## src/rtl/rsm_cpu_param.sv

```systemverilog
// Multi-cycle Simple RISC Machine core with generic data width and register count.
// IR, decoder, two-process FSM controller, register file, shifter, ALU, and NVZ status flags.
module rsm_cpu_param #(
  parameter int unsigned DATA_W = 16,
  parameter int unsigned NREGS  = 8
) (
  input  logic              clk_i,
  input  logic              reset_i,
  input  logic              s_i,
  input  logic              load_i,
  input  logic [15:0]       in_i,
  output logic [DATA_W-1:0] out_o,
  output logic              n_o,
  output logic              v_o,
  output logic              z_o,
  output logic              w_o,
  output logic              halt_o
);

  localparam int unsigned IdxW = (NREGS > 1) ? $clog2(NREGS) : 1;

  // {op3, op2} encodings
  localparam logic [4:0] OpMovImm = 5'b11010;
  localparam logic [4:0] OpMov    = 5'b11000;
  localparam logic [4:0] OpAdd    = 5'b10100;
  localparam logic [4:0] OpCmp    = 5'b10101;
  localparam logic [4:0] OpAnd    = 5'b10110;
  localparam logic [4:0] OpMvn    = 5'b10111;
  localparam logic [4:0] OpHalt   = 5'b11100;

  typedef enum logic [2:0] {
    StWait, StDecode, StWimm, StGetA, StGetB, StExec, StWb, StHalt
  } state_e;

  state_e            state_q, state_d;
  logic [15:0]       ir_q;
  logic [DATA_W-1:0] a_q, b_q, out_q;
  logic              n_q, v_q, z_q, w_q, halt_q;
  logic [DATA_W-1:0] rf_q [NREGS];

  logic [4:0]        op;
  logic [1:0]        sh;
  logic [IdxW-1:0]   rn_idx, rd_idx, rm_idx;
  logic [DATA_W-1:0] imm_sx, sh_b, sum, diff, alu_res;
  logic              sub_ovf;

  assign op     = ir_q[15:11];
  assign sh     = ir_q[4:3];
  assign rn_idx = ir_q[8 +: IdxW];
  assign rd_idx = ir_q[5 +: IdxW];
  assign rm_idx = ir_q[0 +: IdxW];
  assign imm_sx = DATA_W'($signed(ir_q[7:0]));

  // Shifter on the B operand, then ALU
  always_comb begin
    sh_b = b_q;
    case (sh)
      2'b01:   sh_b = {b_q[DATA_W-2:0], 1'b0};
      2'b10:   sh_b = {1'b0, b_q[DATA_W-1:1]};
      2'b11:   sh_b = {b_q[DATA_W-1], b_q[DATA_W-1:1]};
      default: sh_b = b_q;
    endcase
    sum     = a_q + sh_b;
    diff    = a_q - sh_b;
    sub_ovf = (a_q[DATA_W-1] ^ sh_b[DATA_W-1]) & (diff[DATA_W-1] ^ a_q[DATA_W-1]);
    case (op)
      OpAdd:   alu_res = sum;
      OpCmp:   alu_res = diff;
      OpAnd:   alu_res = a_q & sh_b;
      OpMvn:   alu_res = ~sh_b;
      default: alu_res = sh_b;
    endcase
  end

  // Next-state logic
  always_comb begin
    state_d = state_q;
    unique case (state_q)
      StWait:   if (s_i) state_d = StDecode;
      StDecode: begin
        case (op)
          OpMovImm:                   state_d = StWimm;
          OpMov, OpMvn:               state_d = StGetB;
          OpAdd, OpCmp, OpAnd:        state_d = StGetA;
          OpHalt:                     state_d = StHalt;
          default:                    state_d = StWait;
        endcase
      end
      StGetA:   state_d = StGetB;
      StGetB:   state_d = StExec;
      StExec:   state_d = (op == OpCmp) ? StWait : StWb;
      StWb:     state_d = StWait;
      StWimm:   state_d = StWait;
      StHalt:   state_d = StHalt;
      default:  state_d = StWait;
    endcase
  end

  // State register plus registered status decodes
  always_ff @(posedge clk_i or posedge reset_i) begin
    if (reset_i) begin
      state_q <= StWait;
      w_q     <= 1'b1;
      halt_q  <= 1'b0;
    end else begin
      state_q <= state_d;
      w_q     <= (state_d == StWait);
      halt_q  <= (state_d == StHalt);
    end
  end

  // IR, operand latches, result register and flags
  always_ff @(posedge clk_i or posedge reset_i) begin
    if (reset_i) begin
      ir_q  <= '0;
      a_q   <= '0;
      b_q   <= '0;
      out_q <= '0;
      n_q   <= 1'b0;
      v_q   <= 1'b0;
      z_q   <= 1'b0;
    end else begin
      if (state_q == StWait && load_i) ir_q <= in_i;
      if (state_q == StGetA) a_q <= rf_q[rn_idx];
      if (state_q == StGetB) b_q <= rf_q[rm_idx];
      if (state_q == StExec) begin
        out_q <= alu_res;
        if (op == OpCmp) begin
          n_q <= diff[DATA_W-1];
          v_q <= sub_ovf;
          z_q <= (diff == '0);
        end
      end
    end
  end

  // Register file: result write-back at WB, sign-extended immediate at WIMM
  always_ff @(posedge clk_i or posedge reset_i) begin
    if (reset_i) begin
      for (int i = 0; i < int'(NREGS); i++) rf_q[i] <= '0;
    end else if (state_q == StWb) begin
      rf_q[rd_idx] <= out_q;
    end else if (state_q == StWimm) begin
      rf_q[rn_idx] <= imm_sx;
    end
  end

  assign out_o  = out_q;
  assign n_o    = n_q;
  assign v_o    = v_q;
  assign z_o    = z_q;
  assign w_o    = w_q;
  assign halt_o = halt_q;

endmodule

```

## config.mk

```make
export PLATFORM = ihp-sg13g2
export DESIGN_NAME = rsm_cpu_param
export DESIGN_NICKNAME = d
export VERILOG_FILES = /design/src/rtl/rsm_cpu_param.sv
export SDC_FILE = /design/constraint.sdc
export NUM_CORES = 1
export LEC_CHECK = 0
export ABC_CLOCK_PERIOD_IN_PS = 7500
export BUFFER_PORTS_ARGS = -buffer_cell sg13g2_buf_2
export CAP_MARGIN = 20
export CORE_MARGIN = 25
export CORE_UTILIZATION = 25
export DETAILED_ROUTE_END_ITERATION = 10
export GPL_TIMING_DRIVEN = 0
export MAX_ROUTING_LAYER = Metal4
export PLACE_DENSITY = 0.43
export RECOVER_POWER = 100
export SLEW_MARGIN = 40
export SYNTH_ARGS = -nofsm -noshare
export SYNTH_HDL_FRONTEND = slang
export SYNTH_SLANG_ARGS = --single-unit
```

## constraint.sdc

```tcl
create_clock -name clk_i -period 7.5 [get_ports clk_i]
set_input_delay 1.125 -clock clk_i [delete_from_list [all_inputs] [get_ports clk_i]]
set_output_delay 1.125 -clock clk_i [all_outputs]
set_load 0.02 [all_outputs]
```

# == Word level (Yosys, flattened, before mapping) ==
# Index checks and enable logic that the tools add are counted.
# totals
out_inout_bits,21
wordCells,82
in_bits,20
ff_bits,200
# classes
reduce_logical,11
n_mux,20
addsub,2
magnitude_cmp,5
bitwise,8
n_eq_ne,18
# op_table
op,count
128-bit bitwise mux,2
128-bit two-way mux,2
16-bit binary-select mux with 3-bit select,2
16-bit demux with 3-bit select,2
16-bit two-way mux,6
16-bit one-hot mux with 4 select lines,1
16-bit one-hot mux with 3 select lines,1
"5-bit == test, second input constant",7
3-bit one-hot mux with 7 select lines,1
16-bit adder,1
16-bit bitwise AND,1
16-bit zero test,1
16-bit inverter,1
16-bit subtractor,1
"3-bit == test, second input constant",5
"4-bit greater-or-equal comparator, second input constant",3
3-bit inverter with 4-bit output,3
3-bit one-hot mux with 4 select lines,1
"4-bit by 1-bit < comparator with 1-bit output, second input constant",2
"3-bit by 2-bit == test with 1-bit output, second input constant",2
3-bit zero test,2
3-bit two-way mux,2
"2-bit == test, second input constant",2
2-bit OR reduction,2
other kinds (8),11

# == Depth between registers and ports, before layout ==
# Gate-level depths: netlist of run 1.
# logic_depth
ltp_word,8
depth_mapped,16
depth_no_buf,11

# == Least setup slack after synthesis of run 1 ==
# Ideal clock, no wire load.
# synth_path
path_kind,reg2reg
start,register ir_q[3]
end,register z_q (netlist: z_o)
required_time_ns,7.383
path_buffers,4
arrival_ns,1.950
slack_ns,5.433
stages_incl_launch_ff,16
synth_period_minus_slack_ns,2.067
path_cell_list,dfrbpq_1 -> buf_16 -> mux2_1 -> o21ai_1 -> buf_4 -> xnor2_1 -> buf_4 -> nor3_2 -> a21oi_1 -> a21o_1 -> buf_4 -> a221oi_1 -> nand4_1 -> or4_1 -> a221oi_1 -> a21o_1
# synth_via
elab_chain_len,4
word_cells_on_any_way,6
cone_classes,1 x add/sub; 3 x eq/ne; 1 x mux; 1 x reduce/logical
# synth_rtl
item,line,source
start: declaration,36,logic [15:0] ir_q;
start signal: assignment,123,if (state_q == StWait && load_i) ir_q <= in_i;
2-bit == test / 2-bit by 1-bit == test with 1-bit output (equally long branches),57,case (sh)
16-bit one-hot mux with 3 select lines (*),57,
16-bit subtractor (*),64,diff = a_q - sh_b;
16-bit zero test (*),131,z_q <= (diff == '0);
end signal: assignment,131,
end: declaration,38,"logic n_q, v_q, z_q, w_q, halt_q;"
# Every way passes the cells marked *; elsewhere a longest branch is shown, timed or not.
# A chain may end at the register's enable or synchronous reset.

# == Final worst setup path of run 1 ==
# layout_path
start,register ir_q[4]
end,register z_q (netlist: z_o)
# The elaborated chain is that of the path after synthesis.

==> results.sh, run 1 <==
export IMPL_skew_ps=6.40
export IMPL_drv_fanout=1
export IMPL_rsz0062_at_grt="false"
export IMPL_dpl_instance_area_mm2=0.0259
export IMPL_post_cts_resized=0
export IMPL_clkSinkCount=200
export IMPL_cp_end_kind="flip-flop"
export IMPL_cellPowerDensity_mw_per_mm2=236
export IMPL_leakage_nw=4410
export IMPL_tightest_slew_ps=831
export IMPL_metal3WireLength_mm=33.8
export IMPL_cts_htree_levels=5
export IMPL_fin_setup_tns_ps=0
export IMPL_drive_gt1_share_pct=5.55
export IMPL_clk_path_buf_depth=3
export IMPL_path_class="flip-flop to flip-flop"
export IMPL_syn2layout_area_growth_pct=14.6
export IMPL_wl_metal4_mm=3.29
export IMPL_drc=0
export IMPL_num_fill_cells=6631
export IMPL_ys_ff_latch=200
export IMPL_cap_violations=0
export IMPL_dp_hpwl_mm=62.7
export IMPL_tap_cells=0
export IMPL_hold_slack_ps=280
export IMPL_highest_layer="Metal4"
export IMPL_grt_pass1_wl_mm=110
export IMPL_drtIter0Drc=805
export IMPL_gp_congestion=0.582
export IMPL_antenna_found_initial=0
export IMPL_cp_arrival_ps=3350
export IMPL_cp_required_ps=7680
export IMPL_status="complete, but fails checks"
export IMPL_drtPass1Iterations=5
export IMPL_grt_pass1_vias=13500
export IMPL_num_io_pins=41
export IMPL_rows=82
export IMPL_clk_latency_ps=300
export IMPL_grt_overflow=0
export IMPL_wl_mm=77.5
export IMPL_dieArea_mm2=0.132
export IMPL_clkSlewWorstSetupHoldPaths_ps=20
export IMPL_period_needed_ps=3170
export IMPL_min_path_cells=2
export IMPL_synthCells=1667
export IMPL_post_cts_repair_setup_buffers=0
export IMPL_violations="max-fanout violations"
export IMPL_stdcell_area_mm2=0.0280
export IMPL_seqCellArea_mm2=0.00980
export IMPL_root_buffer="buf_16"
export IMPL_core_mm2=0.0967
export IMPL_final_common_cell="buf_1"
export IMPL_syn_area_mm2=0.0245
export IMPL_initial_utilization_pct=25.3
export IMPL_relSlewSlack_pct=66.8
export IMPL_critical_path_max_fanout=8
export IMPL_die_width_um=363
export IMPL_synth_yosys_seq_area_share_pct=40.0
export IMPL_wl_per_cell_um=40.6
export IMPL_multi_input_area_mm2=0.0122
export IMPL_synth_avg_cell_area_um2=14.7
export IMPL_hold_path_class="flip-flop to flip-flop"
export IMPL_final_hold_violation_count=0
export IMPL_nets=1924
export IMPL_ir_drop_mv=3.73
export IMPL_setup_viol=0
export IMPL_antenna_cells=0
export IMPL_grt_max_degree=17
export IMPL_fmax_mhz=316
export IMPL_reg2regPathDepth=18
export IMPL_slew_violations=0
export IMPL_vias=13500
export IMPL_wl_metal2_mm=40.4
export IMPL_cp_start_kind="flip-flop"
export IMPL_postCtsHoldBufs=0
export IMPL_grt_usage_pct=10.4
export IMPL_tritoncts="built"
export IMPL_min_period_over_period_pct=42.2
export IMPL_detail_route_antenna_nets=0
export IMPL_portBuffers=40
export IMPL_syn_nets=1687
export IMPL_synth_cell_types=37
export IMPL_routed_via_density=7.06
export IMPL_die_y_um=363
export IMPL_yosysWarnings=1
export IMPL_cts_buffers=49
export IMPL_final_cell_mix="buf_1, dfrbpq_1, nand2_1, o21ai_1, a22oi_1"
==> cells by family (layout without fill, tap and decap cells) <==
| kind of cell | count (synthesis) | in the layout | synth area share (%) |
|---|---|---|---|
| AO/OA/AOI/OAI | 509 | 509 | 21.3 |
| AND/OR/NAND/NOR | 504 | 504 | 17.2 |
| XOR/XNOR | 32 | 32 | 1.90 |
| multiplexers | 88 | 88 | 9.48 |
| flip-flops | 200 | 200 | 40.0 |
| buffers and inverters | 334 | 577 | 10.1 |
==> sequential cells by signal (all words and copies together), names as in the netlist <==
signal,count
ir_q,16
v_o,1
out_o,16
n_o,1
z_o,1
halt_o,1
rf_q,128
a_q,16
b_q,16
w_o,1
state_q,3
==> where the power goes <==
part           total (W)  switching (W)  internal, W
registers        0.00223       0.000181      0.00205
logic            0.00302        0.00183      0.00119
clock network    0.00137       0.000419     0.000950
total            0.00663        0.00243      0.00420
==> path summary, 6_finish.rpt <==
path                            startpoint  endpoint  slack, ps
min in group asynchronous          reset_i  rf_q[49]       1570
max in group asynchronous          reset_i  rf_q[34]       4990
worst min register to register         n_o       n_o        280
worst max-delay path               ir_q[4]       z_o       4330
worst min-delay path                   n_o       n_o        280
worst max register to register     ir_q[4]       z_o       4330
==> critical path: stages (launching register included) <==
cell and delay, ps:
dfrbpq_1 160, buf_1 100, buf_1 180, buf_1 180
buf_1 150, buf_1 220, o21ai_1 120, buf_1 140
dlygate4sd2_1 260, buf_1 160, xnor2_1 200, nand3_1 80
nand4_1 160, a221oi_1 130, o21ai_1 100, or4_1 170
or4_1 220, a221oi_1 180, a21o_1 160
==> per-layer routing <==
| layer | vias up | GRT usage [%] |
|---|---|---|
| Metal5 | - | - |
| Metal1 | 6508 | - |
| Metal2 | 6554 | 18.8 |
| Metal3 | 421 | 11.9 |
| Metal4 | 0 | 0.166 |
==> area by class of cell <==
class	count	share of cell area (%)
Buffer	225	6.45
Multi-Input combinational cell	1133	43.5
Clock inverter	8	0.155
Sequential cell	200	34.9
Timing Repair Buffer	186	4.94
Clock buffer	49	7.93
Inverter	109	2.12
==> through the flow <==
| step | util (%) | cells | total power (W) | setup WS, ps |
|---|---|---|---|---|
| floorplan | - | 1667 | 0.00430 | 2780 |
| global placement | 25.7 | 1707 | 0.00517 | 821 |
| detailed placement | 26.8 | 1853 | 0.00529 | 4610 |
| CTS | 29.1 | 1910 | 0.00667 | 4670 |
| global route | 29.0 | 1910 | 0.00700 | 4110 |
| finish | 29.0 | 1910 | 0.00663 | 4330 |
==> cells in the mapped netlist <==
master	count	share of area (%)
inv_1	108	2.4
or2_1	7	0.26
and3_1	4	0.21
dfrbpq_1	200	40
and2_1	41	1.5
nand2b_1	34	1.3
a22oi_1	170	7.5
buf_4	12	0.71
nor2b_1	35	1.3
o21ai_1	181	6.7
buf_8	5	0.48
nand3b_1	2	0.10
nand3_1	36	1.3
inv_2	1	0.030
nor2_2	1	0.044
nor2_1	72	2.1
nor3_2	1	0.067
mux4_1	36	5.6
or4_1	5	0.30
buf_2	21	0.78
a21oi_1	101	3.7
buf_1	186	5.5
buf_16	1	0.19
a21oi_2	4	0.24
xor2_1	9	0.53
nand2_1	199	5.9
a221oi_1	37	2.2
nand4_1	10	0.44
or3_1	4	0.21
and4_1	2	0.12
xnor2_1	23	1.4
mux2_2	2	0.16
nor4_1	12	0.53
a21o_1	16	0.83
nor4_2	1	0.089
nor3_1	38	1.4
mux2_1	50	3.7
No activity file was read; power rests on OpenSTA's default activity.
==> run 2, diff against run 1 <==
- ABC_CLOCK_PERIOD_IN_PS: 7500 -> 3200
- clock period: 7.5 -> 3.2 ns (I/O delays scaled with it)
==> results.sh, run 2 (synthesis gave the netlist of run 1 again) <==
export IMPL_rsz0062_at_grt="false"
export IMPL_status="complete, but fails checks"
export IMPL_portBuffers=40
export IMPL_gp_congestion=0.584
export IMPL_swShare_pct=36.5
export IMPL_dieArea_mm2=0.132
export IMPL_metal3WireLength_mm=34.4
export IMPL_detail_route_antenna_nets=0
export IMPL_routed_via_density=7.02
export IMPL_wl_metal4_mm=3.56
export IMPL_setup_viol=0
export IMPL_sequentialPowerShare_pct=33.7
export IMPL_wl_mm=77.3
export IMPL_drive_gt1_share_pct=5.76
export IMPL_netSwitchingPower_w=0.00568
export IMPL_min_from="n_o"
export IMPL_grt_usage_pct=10.5
export IMPL_clk_latency_ps=300
export IMPL_grt_pass1_vias=13500
export IMPL_cp_end_kind="flip-flop"
export IMPL_drtPass1Iterations=5
export IMPL_postCtsHoldBufs=0
export IMPL_rrSetupSlack_ps=340
export IMPL_p_comb_share_pct=45.6
export IMPL_die_width_um=363
export IMPL_core_mm2=0.0967
export IMPL_post_cts_repair_setup_buffers=0
export IMPL_stdcell_area_mm2=0.0281
export IMPL_initial_utilization_pct=25.3
export IMPL_relSlewSlack_pct=67.5
export IMPL_largest_reg_flops=128
export IMPL_clk_path_buf_depth=3
export IMPL_wl_metal2_mm=39.3
export IMPL_antenna_found_initial=0
export IMPL_nets=1923
export IMPL_tap_cells=0
export IMPL_dpl_instance_area_mm2=0.0259
export IMPL_root_buffer="buf_16"
export IMPL_slew_violations=0
export IMPL_syn2layout_area_growth_pct=14.7
export IMPL_hold_path_class="flip-flop to flip-flop"
export IMPL_num_fill_cells=6585
export IMPL_path_class="flip-flop to flip-flop"
export IMPL_period_needed_ps=2860
export IMPL_endpoint="z_o"
export IMPL_startpoint="ir_q[4]"
export IMPL_timing_rr_start="ir_q[4]"
export IMPL_final_hold_violation_count=0
export IMPL_drtIter0Drc=922
export IMPL_cts_buffers=49
export IMPL_cp_arrival_ps=3040
export IMPL_post_cts_resized=0
export IMPL_rows=82
export IMPL_grt_overflow=0
export IMPL_r2r_end="z_o"
export IMPL_final_common_cell="buf_1"
export IMPL_skew_ps=8.54
export IMPL_leakage_nw=4420
export IMPL_ir_drop_mv=13.0
export IMPL_cp_start_kind="flip-flop"
export IMPL_violations="max-fanout violations"
export IMPL_clkSlewWorstSetupHoldPaths_ps=20
export IMPL_final_cell_mix="buf_1, dfrbpq_1, nand2_1, o21ai_1, a22oi_1"
export IMPL_cellPowerDensity_mw_per_mm2=553
export IMPL_cap_violations=0
export IMPL_p_int_w=0.00985
export IMPL_largest_register="rf_q"
export IMPL_grt_pass1_wl_mm=111
export IMPL_drc=0
export IMPL_clkSinkCount=200
export IMPL_clockPowerShare_pct=20.7
export IMPL_antenna_cells=0
export IMPL_min_period_over_period_pct=89.4
export IMPL_critical_path_max_fanout=8
export IMPL_grt_max_degree=17
export IMPL_cp_required_ps=3380
export IMPL_die_y_um=363
export IMPL_vias=13400
export IMPL_fmax_mhz=350
export IMPL_num_io_pins=41
export IMPL_drv_fanout=1
export IMPL_reg2regPathDepth=17
export IMPL_tightest_slew_ps=816
export IMPL_cts_htree_levels=5
export IMPL_dp_hpwl_mm=62.5
export IMPL_wl_per_cell_um=40.5
export IMPL_utilization_pct=29.0
export IMPL_tritoncts="built"
-- run 2: cell types whose count changed in the layout (fill, tap and decap cells not counted), sizes merged --
cell,delta
dlygate4sd2,-1
-- run 2: final cells by class --
cell class                      count  area, um2  area share (%)
Buffer                            225       1840            6.54
Clock buffer                       49       2220            7.92
Clock inverter                      8       43.5           0.155
Inverter                          109        595            2.12
Multi-Input combinational cell   1133      12200            43.5
Sequential cell                   200       9800            34.9
Timing Repair Buffer              185       1380            4.91
-- run 2: metrics by stage --
step	std cells	total power, W	hold WS, ps	setup slack, ps	TNS (ps)
after floorplan	1667	0.0100	280	791	0
after global placement	1707	0.0121	281	-317	-34520
after detailed placement	1852	0.0124	279	384	0
after CTS	1909	0.0156	286	362	0
after global routing	1909	0.0164	295	106	0
final	1909	0.0155	279	341	0
-- run 2: critical path, cell delays in order (launching register included) --
cell,delay (ps)
dfrbpq_1,160
buf_1,100
buf_1,200
buf_8,130
buf_8,70
buf_1,180
a221oi_1,80
o21ai_1,140
buf_1,130
nand2_1,200
a221oi_1,190
buf_1,180
a221oi_1,160
nor2_1,110
xor2_1,100
or4_1,250
a221oi_1,180
a21o_1,160
-- run 2: worst min path at each step --
stage                     cells after the start       to  slack, ps
final                                         2      n_o        280
after global routing                          2      n_o        290
after CTS                                     2      n_o        290
after detailed placement                      2      n_o        280
after global placement                        2      n_o        280
after floorplan                               2  b_q[14]        280
-- run 2: routing by layer --
layer   GRT usage [%]  share of wire [%]
Metal5              -                  0
Metal4          0.175                4.6
Metal3           12.2                 45
Metal2           18.5                 51
-- run 2: power groups by stage --
| stage | logic, W | registers [W] | clock network (W) |
|---|---|---|---|
| floorplan | 0.00488 | 0.00516 | 0 |
| global placement | 0.00680 | 0.00528 | 0 |
| detailed placement | 0.00713 | 0.00526 | 0 |
| CTS | 0.00716 | 0.00524 | 0.00323 |
| global route | 0.00780 | 0.00531 | 0.00334 |
| finish | 0.00708 | 0.00524 | 0.00321 |
